This design was run with modified .lib files in place of the original ASAP7 PDK's. Gate delays, capacitances and power were changed (see the excerpt below), so these are not the results of the original ASAP7. The PDK's .lef, .gds and wire RC files are unchanged.

===== src/rtl/usb_audio_i2s_bridge.sv =====
`default_nettype none
// +--------------------------------------------------------------------------+
// | usb_audio_i2s_bridge: PCM strobe/sample port to I2S master (DAC + ADC).  |
// | Optional I2S_LEFT_JUSTIFIED_EN selects left-justified serial format.     |
// | Revision: 1.0                                                            |
// +--------------------------------------------------------------------------+
module usb_audio_i2s_bridge #(
  parameter int FRAME_CYCLES   = 1250,
  parameter int RX_UPDATE_SLOT = 56
) (
  input  logic        rstn,
  input  logic        clk,
  input  logic        audio_en,
  input  logic [15:0] audio_lo,
  input  logic [15:0] audio_ro,
  output logic [15:0] audio_li,
  output logic [15:0] audio_ri,
  output logic        i2s_bclk,
  output logic        i2s_lrck,
  output logic        i2s_sdout,
  input  logic        i2s_sdin
);

  localparam logic [10:0] c_ACC_STEP = 11'd128;
  localparam logic [10:0] c_FRAME    = 11'(FRAME_CYCLES);
  localparam logic [6:0]  c_UPDATE_H = 7'(2 * RX_UPDATE_SLOT);

  typedef enum logic [0:0] {
    ST_IDLE = 1'b0,
    ST_RUN  = 1'b1
  } state_t;

  state_t      r_state;
  logic [10:0] r_acc;
  logic [6:0]  r_h;
  logic [31:0] r_tx;
  logic [15:0] r_rx_l;
  logic [15:0] r_rx_r;
  logic [1:0]  r_sync;
  logic        r_sdout;

  logic [10:0] w_acc_sum;
  logic        w_tick;
  logic [6:0]  w_h_next;
  logic [4:0]  w_s_next;
  logic [15:0] w_word_next;
  logic        w_s_in_range;
  logic        w_tx_bit;

  // Everything below is evaluated for the half-bit position the next tick enters.
  always_comb begin
    w_acc_sum   = r_acc + c_ACC_STEP;
    w_tick      = (r_state == ST_RUN) && (w_acc_sum >= c_FRAME);
    w_h_next    = r_h + 7'd1;
    w_s_next    = w_h_next[5:1];
    w_word_next = w_h_next[6] ? r_tx[31:16] : r_tx[15:0];
`ifdef I2S_LEFT_JUSTIFIED_EN
    w_s_in_range = ~w_s_next[4];
    w_tx_bit     = w_word_next[4'd15 - w_s_next[3:0]];
`else
    w_s_in_range = (w_s_next >= 5'd1) && (w_s_next <= 5'd16);
    w_tx_bit     = w_word_next[4'(5'd16 - w_s_next)];
`endif
  end

  always_ff @(posedge clk or negedge rstn) begin
    if (!rstn) begin
      r_state  <= ST_IDLE;
      r_acc    <= '0;
      r_h      <= '0;
      r_tx     <= '0;
      r_rx_l   <= '0;
      r_rx_r   <= '0;
      r_sync   <= '0;
      r_sdout  <= 1'b0;
      audio_li <= '0;
      audio_ri <= '0;
    end else begin
      r_sync <= {r_sync[0], i2s_sdin};
      if (audio_en) begin
        r_state <= ST_RUN;
        r_acc   <= '0;
        r_h     <= '0;
        r_tx    <= {audio_ro, audio_lo};
`ifdef I2S_LEFT_JUSTIFIED_EN
        r_sdout <= audio_lo[15];
`else
        r_sdout <= 1'b0;
`endif
      end else if (r_state == ST_RUN) begin
        if (w_tick) begin
          r_acc <= w_acc_sum - c_FRAME;
          r_h   <= w_h_next;
          if (!w_h_next[0]) begin
            r_sdout <= w_s_in_range & w_tx_bit;
            if (w_h_next == c_UPDATE_H) begin
              audio_li <= r_rx_l;
              audio_ri <= r_rx_r;
            end
          end else if (w_s_in_range) begin
            if (w_h_next[6]) r_rx_r <= {r_rx_r[14:0], r_sync[1]};
            else             r_rx_l <= {r_rx_l[14:0], r_sync[1]};
          end
        end else begin
          r_acc <= w_acc_sum;
        end
      end
    end
  end

  assign i2s_bclk  = r_h[0];
  assign i2s_lrck  = r_h[6];
  assign i2s_sdout = r_sdout;

endmodule
`default_nettype wire


===== config.mk =====
export PLATFORM = asap7
export DESIGN_NAME = usb_audio_i2s_bridge
export DESIGN_NICKNAME = d
export VERILOG_FILES = /design/src/rtl/usb_audio_i2s_bridge.sv
export SDC_FILE = /design/constraint.sdc
export NUM_CORES = 1
export LEC_CHECK = 0
export ABC_AREA = 1
export BUFFER_PORTS_ARGS = -buffer_cell BUFx2_ASAP7_75t_R
export CORE_MARGIN = 1.5
export CORE_UTILIZATION = 38
export CORNER = TC
export CTS_CLUSTER_SIZE = 30
export DETAILED_ROUTE_END_ITERATION = 10
export GPL_TIMING_DRIVEN = 0
export PLACE_DENSITY = 0.54
export SYNTH_ARGS = -nofsm -noshare
export SYNTH_HDL_FRONTEND = slang
export SYNTH_SLANG_ARGS = --single-unit
export TC_NLDM_LIB_FILES = /design/modified/asap7sc7p5t_AO_RVT_TT_nldm_211120.lib /design/modified/asap7sc7p5t_INVBUF_RVT_TT_nldm_220122.lib /design/modified/asap7sc7p5t_OA_RVT_TT_nldm_211120.lib /design/modified/asap7sc7p5t_SIMPLE_RVT_TT_nldm_211120.lib /design/modified/asap7sc7p5t_SEQ_RVT_TT_nldm_220123.lib

===== constraint.sdc =====
# times in ps, capacitances in fF
create_clock -name clk -period 290 [get_ports clk]
set_clock_uncertainty 10 [all_clocks]
set_input_delay 43.5 -clock clk [delete_from_list [all_inputs] [get_ports clk]]
set_output_delay 43.5 -clock clk [all_outputs]
set_load 2 [all_outputs]

===== asap7_excerpts/config.mk =====
# Some lines of asap7/config.mk
# The design's config.mk overrides what is set with ?=.
export DONT_USE_CELLS          = *x1p*_ASAP7* *xp*_ASAP7*
export DONT_USE_CELLS          += SDF* ICG*
export IO_PLACER_H             ?= M4
export IO_PLACER_V             ?= M5
export PLACE_DENSITY ?= 0.60
export MIN_ROUTING_LAYER       ?= M2
export MIN_CLK_ROUTING_LAYER   ?= M4
export MAX_ROUTING_LAYER       ?= M7

===== asap7_excerpts/tech.lef =====
# Some lines of asap7/lef/asap7_tech_1x_201209.lef
LAYER M1
  TYPE ROUTING ;
  DIRECTION VERTICAL ;
  PITCH 0.036 ;
  WIDTH 0.018 ;
END M1
LAYER M2
  TYPE ROUTING ;
  DIRECTION HORIZONTAL ;
  WIDTH 0.018 ;
  PITCH 0.045 0.036 ;
END M2
LAYER M3
  TYPE ROUTING ;
  DIRECTION VERTICAL ;
  PITCH 0.036 ;
  WIDTH 0.018 ;
END M3
LAYER M4
  TYPE ROUTING ;
  DIRECTION HORIZONTAL ;
  PITCH 0.048 ;
  WIDTH 0.024 ;
END M4
LAYER M5
  TYPE ROUTING ;
  DIRECTION VERTICAL ;
  PITCH 0.048 ;
  WIDTH 0.024 ;
END M5
LAYER M6
  TYPE ROUTING ;
  DIRECTION HORIZONTAL ;
  PITCH 0.064 ;
  WIDTH 0.032 ;
END M6
LAYER M7
  TYPE ROUTING ;
  DIRECTION VERTICAL ;
  PITCH 0.064 ;
  WIDTH 0.032 ;
  TYPE ROUTING ;
  DIRECTION VERTICAL ;
END M7
# Some lines of asap7/lef/asap7sc7p5t_28_R_1x_220121a.lef
SITE asap7sc7p5t
  CLASS CORE ;
  SIZE 0.054 BY 0.270 ;
END asap7sc7p5t

===== asap7_excerpts/setRC.tcl =====
# Some lines of asap7/setRC.tcl
# kohm/um and fF/um, for estimates until the routed wires are extracted.
set_layer_rc -layer M2 -resistance 4.62311E-02 -capacitance 1.84542E-01
set_layer_rc -layer M3 -resistance 3.63251E-02 -capacitance 1.53955E-01
set_layer_rc -layer M4 -resistance 2.03083E-02 -capacitance 1.89434E-01
set_layer_rc -layer M5 -resistance 1.93005E-02 -capacitance 1.71593E-01
set_layer_rc -layer M6 -resistance 1.18619E-02 -capacitance 1.76146E-01
set_layer_rc -layer M7 -resistance 1.25311E-02 -capacitance 1.47030E-01
set_wire_rc -signal -resistance 3.23151E-02 -capacitance 1.73323E-01
set_wire_rc -clock -resistance 5.13971E-02 -capacitance 1.44549E-01

===== asap7_excerpts/modified/cells.lib =====
/* Modified .lib (not the original ASAP7 values) */
/* Excerpt of the modified library that the flow read. Cells: for some kinds of gate, the type with
   the most instances after synthesis of run 1. It also covers part of the worst setup path after
   layout of run 1. Delay tables are given for some arcs of that path, cut to the rows and columns
   near its slews and loads. The other tables are samples, cut to their first index points. Units
   and nominal conditions, the same in each file, are given once. Other cells, attributes and tables
   are omitted. */
/* /design/modified/asap7sc7p5t_AO_RVT_TT_nldm_211120.lib (modified) */
library (asap7sc7p5t_AO_RVT_TT_nldm_211120) {
  delay_model : table_lookup;
  capacitive_load_unit (1,ff);
  leakage_power_unit : "1pW";
  time_unit : "1ps";
  voltage_unit : "1V";
  nom_voltage : 0.7;
  lu_table_template (delay_template_7x7_x1) {
    variable_1 : input_net_transition;
    variable_2 : total_output_net_capacitance;
  }
  power_lut_template (power_template_7x7_x1) {
    variable_1 : input_transition_time;
    variable_2 : total_output_net_capacitance;
  }
  cell (AO21x2_ASAP7_75t_R) {
    area : 0.10206;
    pin (Y) {
      direction : output;
      function : "(A1 * A2) + (B)";
      max_capacitance : 92.16;
      timing () {
        related_pin : "A1";
        timing_sense : positive_unate;
        timing_type : combinational;
        cell_fall (delay_template_7x7_x1) {
          index_1 ("10, 20");
          index_2 ("2.88, 5.76");
          values ( \
            "15.4591, 18.5069", \
            "17.2012, 20.2509" \
          );
        }
      }
    }
    pin (A1) {
      direction : input;
      capacitance : 0.506268;
    }
    pin (A2) {
      direction : input;
      capacitance : 0.520338;
    }
    pin (B) {
      direction : input;
      capacitance : 0.520926;
    }
  }
  cell (AOI21x1_ASAP7_75t_R) {
    area : 0.11664;
    leakage_power () {
      value : 123.15;
    }
    pin (Y) {
      direction : output;
      function : "(!A1 * !B) + (!A2 * !B)";
      max_capacitance : 23.04;
      internal_power () {
        related_pin : "B";
        when : "(!A1 * !A2)";
        rise_power (power_template_7x7_x1) {
          index_1 ("5, 10");
          index_2 ("0.36, 0.72");
          values ( \
            "0.129365, 0.131378", \
            "0.126435, 0.128939" \
          );
        }
      }
    }
    pin (A1) {
      direction : input;
      capacitance : 1.01239;
    }
    pin (A2) {
      direction : input;
      capacitance : 0.876593;
    }
    pin (B) {
      direction : input;
      capacitance : 1.03228;
    }
  }
}
/* /design/modified/asap7sc7p5t_INVBUF_RVT_TT_nldm_220122.lib (modified) */
library (asap7sc7p5t_INVBUF_RVT_TT_nldm_211120) {
  lu_table_template (delay_template_7x7_x1) {
    variable_1 : input_net_transition;
    variable_2 : total_output_net_capacitance;
  }
  cell (BUFx2_ASAP7_75t_R) {
    area : 0.0729;
    leakage_power () {
      value : 84.5841;
    }
    pin (Y) {
      direction : output;
      function : "A";
      max_capacitance : 92.16;
    }
    pin (A) {
      direction : input;
      capacitance : 0.59305;
    }
  }
  cell (BUFx6f_ASAP7_75t_R) {
    area : 0.1458;
    pin (Y) {
      direction : output;
      function : "A";
      max_capacitance : 184.32;
      timing () {
        related_pin : "A";
        timing_sense : positive_unate;
        timing_type : combinational;
        cell_fall (delay_template_7x7_x1) {
          index_1 ("10, 20, 40");
          index_2 ("11.52, 23.04");
          values ( \
            "23.2295, 29.8166", \
            "26.7018, 33.2732", \
            "32.831, 39.4563" \
          );
        }
      }
    }
    pin (A) {
      direction : input;
      capacitance : 1.33519;
    }
  }
  cell (INVx1_ASAP7_75t_R) {
    area : 0.04374;
    leakage_power () {
      value : 43.485;
    }
    pin (Y) {
      direction : output;
      function : "!A";
      max_capacitance : 46.08;
    }
    pin (A) {
      direction : input;
      capacitance : 0.595131;
    }
  }
  cell (INVx3_ASAP7_75t_R) {
    area : 0.0729;
    pin (Y) {
      direction : output;
      function : "!A";
      max_capacitance : 92.16;
      timing () {
        related_pin : "A";
        timing_sense : negative_unate;
        timing_type : combinational;
        cell_fall (delay_template_7x7_x1) {
          index_1 ("5, 10");
          index_2 ("5.76, 11.52, 23.04");
          values ( \
            "7.71665, 12.6818, 22.5397", \
            "9.07204, 14.0473, 23.927" \
          );
        }
      }
    }
    pin (A) {
      direction : input;
      capacitance : 1.69619;
    }
  }
}
/* /design/modified/asap7sc7p5t_OA_RVT_TT_nldm_211120.lib (modified) */
library (asap7sc7p5t_OA_RVT_TT_nldm_211120) {
  lu_table_template (delay_template_7x7_x1) {
    variable_1 : input_net_transition;
    variable_2 : total_output_net_capacitance;
  }
  power_lut_template (power_template_7x7_x1) {
    variable_1 : input_transition_time;
    variable_2 : total_output_net_capacitance;
  }
  cell (OAI21x1_ASAP7_75t_R) {
    area : 0.11664;
    leakage_power () {
      value : 113.469;
    }
    pin (Y) {
      direction : output;
      function : "(!A1 * !A2) + (!B)";
      max_capacitance : 46.08;
      timing () {
        related_pin : "A2";
        timing_sense : negative_unate;
        timing_type : combinational;
        cell_rise (delay_template_7x7_x1) {
          index_1 ("10, 20, 40, 80");
          index_2 ("0.72, 1.44, 2.88");
          values ( \
            "6.19618, 7.7035, 10.6971", \
            "7.5039, 9.12061, 12.1137", \
            "9.41858, 11.3483, 14.7914", \
            "12.1399, 14.4957, 18.8273" \
          );
        }
      }
      internal_power () {
        related_pin : "B";
        when : "(!A1 * A2)";
        rise_power (power_template_7x7_x1) {
          index_1 ("5, 10, 20");
          index_2 ("0.72, 1.44, 2.88");
          values ( \
            "0.251612, 0.254314, 0.258657", \
            "0.244283, 0.249177, 0.250956", \
            "0.241098, 0.242528, 0.248171" \
          );
        }
      }
    }
    pin (A1) {
      direction : input;
      capacitance : 1.33488;
    }
    pin (A2) {
      direction : input;
      capacitance : 1.143;
    }
    pin (B) {
      direction : input;
      capacitance : 1.50083;
    }
  }
}
/* /design/modified/asap7sc7p5t_SIMPLE_RVT_TT_nldm_211120.lib (modified) */
library (asap7sc7p5t_SIMPLE_RVT_TT_nldm_211120) {
  lu_table_template (delay_template_7x7_x1) {
    variable_1 : input_net_transition;
    variable_2 : total_output_net_capacitance;
  }
  cell (AND2x2_ASAP7_75t_R) {
    area : 0.08748;
    leakage_power () {
      value : 92.8673;
    }
    pin (Y) {
      direction : output;
      function : "(A * B)";
      max_capacitance : 92.16;
    }
    pin (A) {
      direction : input;
      capacitance : 0.628324;
    }
    pin (B) {
      direction : input;
      capacitance : 0.684219;
    }
  }
  cell (AND2x4_ASAP7_75t_R) {
    area : 0.1458;
    pin (Y) {
      direction : output;
      function : "(A * B)";
      max_capacitance : 184.32;
      timing () {
        related_pin : "B";
        timing_sense : positive_unate;
        timing_type : combinational;
        cell_rise (delay_template_7x7_x1) {
          index_1 ("5, 10, 20");
          index_2 ("2.88, 5.76");
          values ( \
            "14.567, 17.3692", \
            "15.7395, 18.5321", \
            "18.2341, 21.0196" \
          );
        }
      }
    }
    pin (A) {
      direction : input;
      capacitance : 1.32967;
    }
    pin (B) {
      direction : input;
      capacitance : 1.28234;
    }
  }
  cell (NAND2x1_ASAP7_75t_R) {
    area : 0.08748;
    leakage_power () {
      value : 76.6378;
    }
    pin (Y) {
      direction : output;
      function : "(!A) + (!B)";
      max_capacitance : 46.08;
    }
    pin (A) {
      direction : input;
      capacitance : 1.21793;
    }
    pin (B) {
      direction : input;
      capacitance : 1.21811;
    }
  }
  cell (NAND2x2_ASAP7_75t_R) {
    area : 0.1458;
    pin (Y) {
      direction : output;
      function : "(!A) + (!B)";
      max_capacitance : 92.16;
      timing () {
        related_pin : "B";
        timing_sense : negative_unate;
        timing_type : combinational;
        cell_rise (delay_template_7x7_x1) {
          index_1 ("20, 40, 80");
          index_2 ("1.44, 2.88, 5.76");
          values ( \
            "10.7606, 13.5354, 18.2411", \
            "14.3882, 18.1171, 24.0657", \
            "19.5421, 24.7182, 32.7276" \
          );
        }
      }
    }
    pin (A) {
      direction : input;
      capacitance : 2.36412;
    }
    pin (B) {
      direction : input;
      capacitance : 2.50861;
    }
  }
  cell (NOR2x1_ASAP7_75t_R) {
    area : 0.08748;
    leakage_power () {
      value : 59.9058;
    }
    pin (Y) {
      direction : output;
      function : "(!A * !B)";
      max_capacitance : 46.08;
      timing () {
        related_pin : "B";
        timing_sense : negative_unate;
        timing_type : combinational;
        cell_fall (delay_template_7x7_x1) {
          index_1 ("5, 10, 20");
          index_2 ("0.72, 1.44");
          values ( \
            "5.80122, 7.74844", \
            "7.06749, 9.00253", \
            "9.11204, 11.5706" \
          );
        }
      }
    }
    pin (A) {
      direction : input;
      capacitance : 0.981333;
    }
    pin (B) {
      direction : input;
      capacitance : 0.996836;
    }
  }
  cell (OR3x1_ASAP7_75t_R) {
    area : 0.08748;
    leakage_power () {
      value : 63.2234;
    }
    pin (Y) {
      direction : output;
      function : "(A) + (B) + (C)";
      max_capacitance : 46.08;
      timing () {
        related_pin : "A";
        timing_sense : positive_unate;
        timing_type : combinational;
        cell_fall (delay_template_7x7_x1) {
          index_1 ("5, 10");
          index_2 ("0.72, 1.44");
          values ( \
            "16.2199, 18.4845", \
            "16.8749, 19.1402" \
          );
        }
      }
    }
    pin (A) {
      direction : input;
      capacitance : 0.597424;
    }
    pin (B) {
      direction : input;
      capacitance : 0.558593;
    }
    pin (C) {
      direction : input;
      capacitance : 0.558881;
    }
  }
  cell (TIEHIx1_ASAP7_75t_R) {
    area : 0.04374;
    leakage_power () {
      value : 0.455953;
    }
    pin (H) {
      direction : output;
      function : "1";
    }
  }
  cell (XOR2x2_ASAP7_75t_R) {
    area : 0.16038;
    leakage_power () {
      value : 110.076;
    }
    pin (Y) {
      direction : output;
      function : "(A * !B) + (!A * B)";
      max_capacitance : 92.16;
      timing () {
        related_pin : "A";
        timing_sense : positive_unate;
        timing_type : combinational;
        when : "!B";
        cell_rise (delay_template_7x7_x1) {
          index_1 ("5, 10");
          index_2 ("1.44, 2.88");
          values ( \
            "12.0946, 14.1458", \
            "12.728, 14.7777" \
          );
        }
      }
    }
    pin (A) {
      direction : input;
      capacitance : 1.22471;
    }
    pin (B) {
      direction : input;
      capacitance : 1.2928;
    }
  }
}
/* /design/modified/asap7sc7p5t_SEQ_RVT_TT_nldm_220123.lib (modified) */
library (asap7sc7p5t_SEQ_RVT_TT_nldm_220123) {
  lu_table_template (delay_template_7x7) {
    variable_1 : input_net_transition;
    variable_2 : total_output_net_capacitance;
  }
  power_lut_template (passive_power_template_7x1) {
    variable_1 : input_transition_time;
  }
  cell (DFFASRHQNx1_ASAP7_75t_R) {
    area : 0.37908;
    leakage_power () {
      value : 219.302;
    }
    pin (QN) {
      direction : output;
      function : "IQN";
      max_capacitance : 46.08;
      timing () {
        related_pin : "CLK";
        timing_sense : non_unate;
        timing_type : rising_edge;
        cell_fall (delay_template_7x7) {
          index_1 ("5, 10, 20");
          index_2 ("2.88, 5.76");
          values ( \
            "34.2802, 41.1291", \
            "35.1622, 42.011", \
            "36.8762, 43.7262" \
          );
        }
      }
    }
    pin (CLK) {
      direction : input;
      capacitance : 0.527705;
      internal_power () {
        when : "(!D * !RESETN * !SETN * !QN)";
        rise_power (passive_power_template_7x1) {
          index_1 ("5, 10, 20");
          values ( \
            "0.261674, 0.258826, 0.254043" \
          );
        }
      }
    }
    pin (D) {
      direction : input;
      capacitance : 0.640314;
    }
    pin (RESETN) {
      direction : input;
      capacitance : 0.843361;
    }
    pin (SETN) {
      direction : input;
      capacitance : 1.23057;
    }
    ff (IQN,IQNN) {
      clear : "!SETN";
      clocked_on : "CLK";
      next_state : "!D";
      preset : "!RESETN";
    }
  }
}

Results with the modified .lib:
=== Use of the excerpt's cells after synthesis of run 1 ===
{| class="wikitable"
|+ Cells by type
! cell !! count !! area of all instances (µm²)
|-
| DFFASRHQNx1 || 117 || 44.352
|-
| AOI21x1 || 98 || 11.431
|-
| INVx1 || 97 || 4.243
|-
| OAI21x1 || 56 || 6.532
|-
| NOR2x1 || 45 || 3.937
|-
| BUFx2 || 23 || 1.677
|-
| BUFx6f || 10 || 1.458
|-
| NAND2x1 || 10 || 0.875
|-
| OR3x1 || 7 || 0.612
|-
| XOR2x2 || 6 || 0.962
|-
| AND2x2 || 5 || 0.437
|-
| AND2x4 || 3 || 0.437
|-
| NAND2x2 || 2 || 0.292
|-
| INVx3 || 2 || 0.146
|-
| AO21x2 || 1 || 0.102
|-
| TIEHIx1 || 1 || 0.044
|-
| types not in the excerpt (16) || 126 || 12.145
|-
| all cells || 609 || 89.682
|}

=== Cell delays on the worst setup path of the routed design of run 1 ===
Loads are pin plus wire capacitance. Wire resistance can move a delay away from a plain table lookup.

* Path type: register to register
* Launch clock arrival: 84.4 ps

{| class="wikitable"
|+ Arc by arc
! cell !! timing arc !! edges !! wire delay to the input (ps) !! input transition (ps) !! load (fF) !! cell delay (ps)
|-
| DFFASRHQNx1 || CLK -> QN || rise -> fall || 0.0 || 14.7 || 3.91 || 38.3
|-
| NAND2x2 || B -> Y || fall -> rise || 0.3 || 23.8 || 3.69 || 15.7
|-
| NOR2x1 || B -> Y || rise -> fall || 0.2 || 19.6 || 1.43 || 11.4
|-
| AO21x2 || A1 -> Y || fall -> fall || 0.1 || 15.9 || 4.49 || 17.9
|-
| NOR2x2 || B -> Y || fall -> rise || 0.6 || 12.4 || 2.83 || 10.5
|-
| NOR2x1 || B -> Y || rise -> fall || 0.2 || 13.9 || 1.08 || 8.9
|-
| OR3x1 || A -> Y || fall -> fall || 0.1 || 9.9 || 1.37 || 18.9
|-
| BUFx6f || A -> Y || fall -> fall || 0.1 || 10.4 || 11.79 || 22.8
|-
| INVx3 || A -> Y || fall -> rise || 2.2 || 19.8 || 5.66 || 12.8
|-
| AND2x4 || B -> Y || rise -> rise || 0.8 || 17.5 || 1.72 || 16.5
|-
| INVx3 || A -> Y || rise -> fall || 0.1 || 7.8 || 7.26 || 9.2
|-
| BUFx6f || A -> Y || fall -> fall || 1.2 || 16.0 || 12.90 || 24.5
|-
| OAI21x1 || A2 -> Y || fall -> rise || 3.9 || 23.8 || 0.74 || 7.9
|}

* Arrival: 309.4 ps
* Data required time: 352.5 ps
* Setup slack: 43.2 ps

Results with the modified .lib:
==> reports/metrics.cfg, run 1 <==
[status]
status=finished, final reports clean

[clock_tree]
cts_root_buffer=BUFx4
h-tree-depth=4
clock_latency_ps=86
cts_tree=built
clockBufferDepth=2
clk_pin_slew_ps=15
numCtsBuffers=17
cts_sinks=117
ctsResizeCount=0

[cells_and_area]
stdcell_count=1040
nFillCells=1216
antenna_cells=0
nets=952
multiInputGateArea_um2=37.2
layout-drive-gt1-share_pct=29.7
regArea_um2=44.4
area_delta_synth_final_pct=30.9

[critical_path]
regToRegStartpoint=r_acc[2]
crit_path_top_delay_cell=DFFASRHQNx1
cp_cell_sequence=NAND2x2 -> NOR2x1 -> AO21x2 -> NOR2x2 -> NOR2x1 -> OR3x1 -> BUFx6f -> INVx3 -> AND2x4 -> INVx3 -> BUFx6f -> OAI21x1
cpPeakStageDelay_ps=38
crit_required_ps=353
path_max_fanout=10
rrSetupSlack_ps=43
endpoint_kind=register
crit_type=register to register
r2r_end=audio_li[7]
reg2reg_depth=12
worstPathArrival_ps=309
start_kind=register

[sta]
rsz0062_at_grt=no
finalHoldViolCount=0
fin_crit_ps=247
max_slew_margin_pct=60.0
finalSetupViolCount=0
tightestPinTransition_ps=128
max_freq_mhz=4050
fin_crit_sh_pct=85.1
finalMaxSlewViolations=0

[synthesis]
synthCells=609
yosysWarnings=1
syn_avg_cell_area_um2=0.147
async_flop_share_pct=100
synth-main-ff-cell=DFFASRHQNx1
synth.cells.most_frequent=DFFASRHQNx1, AOI21x1, INVx1, AO21x1, OAI21x1
post_synth_main_area_contributors=DFFASRHQNx1, AOI21x1, AO21x1
yosysMostFrequentCell=DFFASRHQNx1
yosysUniqueCellTypes=32
ys_ff_latch=117
synth_top_area_cell=DFFASRHQNx1
synth_top_area_share_pct=49.5
synth-seq-area-share_pct=49.5
synth_area_um2=89.7

[global_routing]
grt_pass1_vias=6156
grt_pass1_wl_um=2970
grt_usage_pct=6.63
overflow=0
grt_max_degree=44

[route]
vias_per_cell=6.06
highest_layer=M5
routed_wirelength_um=1800
dr_wl_m4_um=93
ant_nets=0
drc_errors=0
vias=6307
wl_m2_um=749
dr.pass1.iters=3
wire_per_inst_um=1.73
wl_m3_um=908
first_iter_violations=81

[worst_hold_path]
holdCritPathClass=input pin to async pin

[floorplan]
die_y_um=18.4
fp-row-count=56
initial_core_util_pct=38.7
core_area_um2=232
die_x_um=18.4
pin_count=71
dieArea_um2=337

[pwr]
peakVddDrop_mv=3.41
power.total_mw=1.10
powerDensity_mw_per_mm2=9340
p_leak_nw=69.5

[run]
cap_violations=0

[placement]
gp_congestion=0.533
portBuffers=69
placed_cells=908
dp_hpwl_um=1320

[per-layer routing]
| layer | global-route usage (%) | up-vias |
|---|---|---|
| M1 | - | 2485 |
| M2 | 15.1 | 3559 |
| M7 | 0 | - |
| M5 | 2.01 | 0 |
| M3 | 13.4 | 208 |
| M6 | 0 | 0 |
| M4 | 1.91 | 55 |
[sequential cells by signal (all words and copies together) (netlist names)]
register / count
audio_li: 16
audio_ri: 16
i2s_sdout: 1
r_acc: 10
r_h: 7
r_rx_l: 16
r_rx_r: 16
r_state: 1
r_sync: 2
r_tx: 32
[how the worst max path moves through the flow]
stage                     cells after the start  slack (ps)     endpoint      from
after global placement                        1         -11      r_tx[2]      rstn
final                                        12          43  audio_li[7]  r_acc[2]
after detailed placement                      7          48  audio_li[7]  audio_en
after global routing                         12          33  audio_li[7]  r_acc[2]
after CTS                                    12          45  audio_ri[4]  r_acc[2]
after floorplan                              12          69  audio_li[0]  r_acc[2]
[stage by stage]
stage                     TNS (ps)  util, %  area [um^2]  hold slack [ps]  worst slack [ps]
after CTS                        0     50.6          117             2.64              44.8
final                            0     50.6          117             1.90              43.2
after global placement        -481     44.4          103             17.6             -10.6
after floorplan                  0        -         94.8             14.5              69.4
after global routing             0     50.6          117             2.18              33.3
after detailed placement         0     44.8          104             18.7              47.6
[worst max-delay path, delay by kind of cell (launching register included)]
kind / cells / cell delay [ps]
buffers and inverters: 4 / 69
flip-flops: 1 / 38
AND/OR/NAND/NOR: 6 / 82
AO/OA/AOI/OAI: 2 / 26
[power breakdown]
group	total (mW)	internal, mW	switching (mW)
Sequential	0.370	0.352	0.0179
Combinational	0.137	0.0545	0.0830
Clock	0.588	0.352	0.236
[layout make-up]
type	count	area share, %
tap	112	2.78
inverter	102	3.89
buffer	37	2.97
timing repair buffer	172	11.3
clock inverter	10	1.11
tie	117	4.36
multi-input combinational	352	31.7
clock buffer	21	4.05
sequential	117	37.8
[cells by family after synthesis]
logic type | Yosys count | share of synthesized area, %
and+or+nand+nor | 86 | 8.97
buffers and inverters | 139 | 8.97
DFF | 117 | 49.5
AOI/OAI and AO/OA | 259 | 31.3
other | 1 | 0.0488
xor gates and xnor gates | 7 | 1.27
[cells in the final DEF, fill, tap and decap left out, types with 3 or more instances in the layout]
cell type and n:
INVx1 97, AND3x1 3, INVx2 3, AO22x1 7, NAND2x1 10, BUFx6f 10, OAI21x1 56, BUFx10 16
INVx3 7, AO21x1 85, AOI21x1 98, NOR2x2 3, BUFx2 193, OA21x2 4, OR3x1 7, AND2x4 3
NOR2x1 45, BUFx24 5, DFFASRHQNx1 117, TIEHIx1 117, BUFx3 4, XOR2x2 6, AND2x2 5, OR2x2 5
[repair_timing]
action,CTS,global route
hold buffers,101,0
setup buffers,0,0
endpoints found under the hold margin,80,0
No activity file was read; power rests on OpenSTA's default activity.
==> inputs of run 2 (changes only) <==
CORE_MARGIN = 0.5   (was 1.5)
PLACE_DENSITY = 0.56   (was 0.54)
clock period = 200 ps   (was 290 ps; I/O delays follow)
Results with the modified .lib:
==> run 2 against run 1 <==
  * The flow now finishes with violations (negative setup slack)
  * Critical endpoint is now r_rx_l[2]
  * Largest power group unchanged
  * Flip-flop and latch count is the same
  * Clock power up 48%
  * Maximum frequency grew 8.1%
  * Global-route usage increased by 2.2 points
  * Setup slack got worse by 71 ps
  * Critical path type unchanged
  * Sequential power increased by 45%
  * Largest cell class unchanged
  * Register-to-register slack worse by 71 ps
  * Sequential share of layout area fell by 2.7 points
  * Routed wire length increased by 1.8%
  * Final area rose by 7.8%
==> reports/metrics.cfg, run 2 (synthesized netlist as in run 1, its figures left out) <==
[sta]
tightestPinTransition_ps=130  ; +1.85 ps
setup_ws_ps=-28.3  ; -71.5 ps
rsz0062_at_grt=yes
max_slew_margin_pct=59.4  ; -0.58 points
fin_crit_sh_pct=114  ; +29 points
finalHoldViolCount=0  ; unchanged
fin_crit_ps=228  ; -18.5 ps
max_freq_mhz=4380  ; +8.1%
holdWs_ps=3.34  ; +1.45 ps
finalMaxSlewViolations=0  ; unchanged
finalSetupViolCount=81  ; +81

[global_routing]
use_m2_pct=20.4  ; +5.2 points
overflow=0  ; unchanged
top_usage_layer=M2
grt_use_m3_pct=18.5  ; +5.1 points
grt_pass1_wl_um=3060  ; +3.0%
globalRoutem4Util_pct=2.17  ; +0.27 points
grt_pass1_vias=6557  ; +6.5%
grt_max_degree=47  ; +6.8%
grt_usage_pct=8.86  ; +2.2 points

[pwr]
clock_power_share_pct=53.4  ; -0.3 points
p_sw_mw=0.503  ; +49%
p_int_mw=1.13  ; +49%
p_sw_share_pct=30.8  ; +0.085 points
p_leak_nw=82.0  ; +18%
powerDensity_mw_per_mm2=12900  ; +38%
combPwrFrac_pct=13.6  ; +1.1 points
p_seq_share_pct=32.9  ; -0.9 points
peakVddDrop_mv=5.15  ; +51%
power.total_mw=1.63  ; +49%

[floorplan]
initial_core_util_pct=38.8  ; +0.14 points
core_area_um2=231  ; -0.35%
die_y_um=16.4  ; -11%
fp-row-count=56  ; unchanged
die_x_um=16.4  ; -11%
pin_count=71  ; unchanged
dieArea_um2=268  ; -21%

[route]
drc_errors=0  ; unchanged
dr.pass1.iters=4  ; +1
vias=6711  ; +6.4%
vias_per_cell=6.00  ; -1.0%
wl_m2_um=737  ; -1.6%
wl_m3_um=960  ; +5.7%
first_iter_violations=131  ; +62%
dr_wl_m4_um=97  ; +4.3%
routed_wirelength_um=1840  ; +1.8%
ant_nets=0  ; unchanged
wire_per_inst_um=1.64  ; -5.3%

[cells_and_area]
regMostFlops=r_tx
finalInstanceArea_um2=127  ; +7.8%
nets=1030  ; +8.2%
final_cell_mix=BUFx2, DFFASRHQNx1, TIEHIx1
area_delta_synth_final_pct=41.1
layout-drive-gt1-share_pct=36.1  ; +6.3 points
nFillCells=1210  ; -0.49%
layout_commonest_cell=BUFx2
antenna_cells=0  ; unchanged
largest_reg_flops=32  ; unchanged

[clock_tree]
clk_pin_slew_ps=15  ; about the same
numCtsBuffers=17  ; unchanged
clock_latency_ps=86  ; about the same
cts_root_buffer=BUFx4
h-tree-depth=4  ; unchanged
clockBufferDepth=2  ; unchanged
cts_tree=built
cts_sinks=117  ; unchanged

[placement]
gp_congestion=0.539  ; +1.1%
portBuffers=69  ; unchanged
dp_slack_ps=-39.1  ; -86.6 ps
placed_area_um2=105  ; +0.62%
dp_hpwl_um=1240  ; -5.9%

[critical_path]
crit_path_top_delay_cell=DFFASRHQNx1
path_max_fanout=6  ; -4
regToRegStartpoint=r_h[0]
path_buf_inv=2  ; -2
cpLargestDelayFamily=simple AND/OR/NAND/NOR gates
start_kind=register
cp_cell_sequence=NOR2x2 -> NAND2x2 -> BUFx6f -> OA21x2 -> AOI21x1 -> NOR2x2 -> NOR2x2 -> AND2x4 -> BUFx6f -> AOI21x1
cp.depth=10  ; -2
critical-path-top-cell-by-count=NOR2x2
worstPathArrival_ps=290  ; -20 ps
crit_type=register to register
crit_required_ps=261  ; -91 ps
endpoint_kind=register
startpoint=r_h[0]
cpPeakStageDelay_ps=44  ; +6 ps
reg2reg_depth=10  ; -2

[status]
status=finished, violations left
violations=negative setup slack

[worst_hold_path]
holdCritPathClass=input pin to register
holdPathStages=5
min-delay-start=audio_ro[15]

[run]
cap_violations=0  ; unchanged

==> run 2: power by group through the flow <==
stage / clock network [mW] / registers, mW / logic (mW)
after floorplan: 0 / 0.543 / 0.114
after global placement: 0 / 0.549 / 0.151
after detailed placement: 0 / 0.547 / 0.159
after CTS: 0.880 / 0.537 / 0.216
after global routing: 0.904 / 0.538 / 0.236
final: 0.872 / 0.537 / 0.223
==> run 2: path summary, 6_finish.rpt <==
| check | end | slack [ps] |
|---|---|---|
| setup / recovery | r_rx_l[2] | -28 |
| hold / removal | r_tx[31] | 3 |
| setup reg to reg | r_rx_l[2] | -28 |
| hold reg to reg | r_sync[1] | 14 |
| max in group asynchronous | r_tx[17] | 84 |
| min in group asynchronous | r_rx_r[10] | 16 |
==> run 2: per-layer routing <==
layer,vias to the layer above,part of all wire (%)
M1,2643,-
M2,3790,40
M3,226,52
M4,52,5.3
M5,0,2.3
M6,0,0
M7,-,0
==> run 2: layout make-up <==
type	count	area [um^2]	share of cell area, %
flip-flops and latches	117	44.4	35.0
multi-input cells	354	37.8	29.9
repair buffers	250	21.0	16.6
tie cells	117	5.12	4.04
clock buffers	22	4.91	3.88
inverters	102	4.77	3.77
plain buffers	35	4.33	3.42
well taps	112	3.27	2.58
clock inverters	9	1.04	0.818
==> run 2: timing repair <==
item | in CTS | in global routing
hold buffers | 133 | 2
hold endpoints to repair | 65 | 2
gates cloned | 8 | 1
setup buffers | 23 | 14
pin swaps | 14 | 13
endpoints found under the setup margin | 78 | 82
resized for setup | 49 | 9
==> run 2: worst min-delay path, stage by stage <==
cell    delay (ps)
BUFx2           14
BUFx2           17
BUFx2           18
AO21x1          10
BUFx2           16
==> run 2: per-stage QoR <==
step	utilization, %	instances	setup TNS [ps]
2_1_floorplan	-	725	-1112
3_3_place_gp	44.9	906	-11334
3_5_place_dp	45.3	908	-2459
4_1_cts	53.9	1101	-1623
5_1_grt	54.8	1118	-2295
6_report	54.8	1118	-1834
==> inputs of run 3 (changes only) <==
SETUP_SLACK_MARGIN = 10.0   (was not set)
Results with the modified .lib:
==> run 3 against run 2 <==
  * The flow still finishes with violations (negative setup slack)
  * First-iteration DRC count down 21%
  * Utilization up 0.37 points
  * Sequential power about the same
  * Clock power up 10%
  * Count of clock-buffer cells in the layout up 2
  * Routed wire length up 1.5%
  * Combinational power about the same
  * Via count down 0.42%
  * Total power up 5.4%
  * Setup slack worse by 3.4 ps
  * Worst hold slack better by 1.6 ps
  * Maximum frequency down 1.5%
  * Largest power group unchanged
==> reports/metrics.cfg, run 3 (synthesized netlist as in run 1, its figures left out) <==
[status]
status=finished, violations left
violations=negative setup slack

[critical_path]
start_kind=register
regToRegStartpoint=r_acc[7]
crit_required_ps=263  ; about the same
crit_type=register to register
endpoint_kind=register
path_max_fanout=7  ; +1
worstPathArrival_ps=294  ; +5 ps
startpoint=r_acc[7]

[clock_tree]
numCtsBuffers=17  ; unchanged
cts_sinks=117  ; unchanged
cts_root_buffer=BUFx4
clock_latency_ps=86  ; about the same
clockBufferDepth=2  ; unchanged
clk_pin_slew_ps=15  ; about the same
cts_tree=built
h-tree-depth=4  ; unchanged

[sta]
fin_crit_ps=232  ; +3.45 ps
fin_crit_sh_pct=116  ; +1.7 points
holdWs_ps=4.95  ; +1.61 ps
rsz0062_at_grt=yes
finalMaxSlewViolations=0  ; unchanged
max_freq_mhz=4310  ; -1.5%
finalSetupViolCount=82  ; +1.2%
finalHoldViolCount=0  ; unchanged
setup_ws_ps=-31.8  ; -3.45 ps
tightestPinTransition_ps=135  ; +4.74 ps
max_slew_margin_pct=57.9  ; -1.5 points

[route]
vias_per_cell=6.00  ; about the same
drc_errors=0  ; unchanged
wire_per_inst_um=1.67  ; +1.9%
wl_m3_um=972  ; +1.3%
first_iter_violations=104  ; -21%
dr.pass1.iters=2  ; -2
vias=6683  ; -0.42%
wl_m2_um=736  ; -0.14%
routed_wirelength_um=1870  ; +1.5%
ant_nets=0  ; unchanged
dr_wl_m4_um=116  ; +20%

[cells_and_area]
final_cell_mix=BUFx2, DFFASRHQNx1, TIEHIx1
regMostFlops=r_tx
nets=1026  ; -0.39%
area_delta_synth_final_pct=42.1
largest_reg_flops=32  ; unchanged
layout_commonest_cell=BUFx2
stdcell_count=1114  ; -0.36%
antenna_cells=0  ; unchanged
layout-drive-gt1-share_pct=36.7  ; +0.64 points

[pwr]
powerDensity_mw_per_mm2=13500  ; +4.7%
peakVddDrop_mv=5.24  ; +1.9%
power.total_mw=1.72  ; +5.4%
p_leak_nw=83.7  ; +2.1%

[floorplan]
die_y_um=16.4  ; unchanged
dieArea_um2=268  ; unchanged
die_x_um=16.4  ; unchanged
fp-row-count=56  ; unchanged
pin_count=71  ; unchanged
initial_core_util_pct=38.8  ; unchanged
core_area_um2=231  ; unchanged

[global_routing]
grt_pass1_vias=6542  ; -0.23%
grt_pass1_wl_um=3090  ; +1.0%
grt_usage_pct=8.92  ; +0.060 points
grt_max_degree=54  ; +15%
overflow=0  ; unchanged

[placement]
placed_cells=908  ; unchanged
dp_slack_ps=-36.8  ; +2.24 ps
gp_congestion=0.539  ; about the same
dp_hpwl_um=1250  ; +0.77%
portBuffers=69  ; unchanged

[worst_hold_path]
min-delay-start=audio_ro[11]
holdCritPathClass=input pin to register

[run]
cap_violations=0  ; unchanged

==> run 3: cell count changes in the layout (fill, tap and decap cells not counted), sizes merged <==
cell,change
BUF,-1
INV,-2
AND2,-1
==> run 3: through the flow <==
stage,util [%],instance area [um^2],setup TNS (ps)
4_1_cts,54.6,126,-1836
6_report,55.1,127,-2243
5_1_grt,55.1,127,-2884
3_3_place_gp,44.9,104,-11624
3_5_place_dp,45.3,105,-2290
2_1_floorplan,-,95.4,-1112
==> run 3: area by class of cell <==
type	count	area [um^2]
fillers	1214	104
flip-flops and latches	117	44.4
multi-input cells	353	37.8
repair buffers	245	20.8
clock buffers	24	5.79
tie cells	117	5.12
inverters	102	4.75
plain buffers	37	4.64
well taps	112	3.27
clock inverters	7	0.831
==> run 3: what timing repair did <==
action                                 in CTS  in global routing
resized for setup                          55                 34
pin swaps                                  18                  1
gates cloned                                7                  1
setup endpoints to repair                  82                109
hold buffers                              136                  1
setup buffers                              24                  6
endpoints found under the hold margin      64                  1
==> run 3: report_power, final <==
part	internal (mW)	leakage, nW	switching (mW)	total (mW)
combinational	0.0953	62.4	0.129	0.224
sequential	0.510	15.1	0.0262	0.536
clock	0.614	6.13	0.346	0.960
==> run 3: final timing paths <==
| kind | end | slack (ps) | cells after the start |
|---|---|---|---|
| setup reg to reg | audio_ri[0] | -32 | 12 |
| max in group asynchronous | audio_li[11] | 84 | 6 |
| hold / removal | r_tx[27] | 5 | 5 |
| setup / recovery | audio_ri[0] | -32 | 12 |
| hold reg to reg | r_sync[1] | 14 | 1 |
| min in group asynchronous | r_acc[7] | 14 | 5 |
==> run 3: worst max-delay path, cell delays in order, from the launching register on <==
cell	delay, ps
DFFASRHQNx1	31
BUFx6f	21
NOR2x2	10
XOR2x1	12
OR2x2	13
NOR2x1	9
OR3x1	19
BUFx6f	21
INVx5	10
AND2x4	18
INVx8	10
BUFx6f	22
OAI21x1	7
==> run 3: per-layer routing <==
layer	part of all wire, %	global-route usage, %
M7	0	0
M6	0	0
M5	2.1	2.05
M4	6.2	2.42
M3	52	18.2
M2	39	21.0
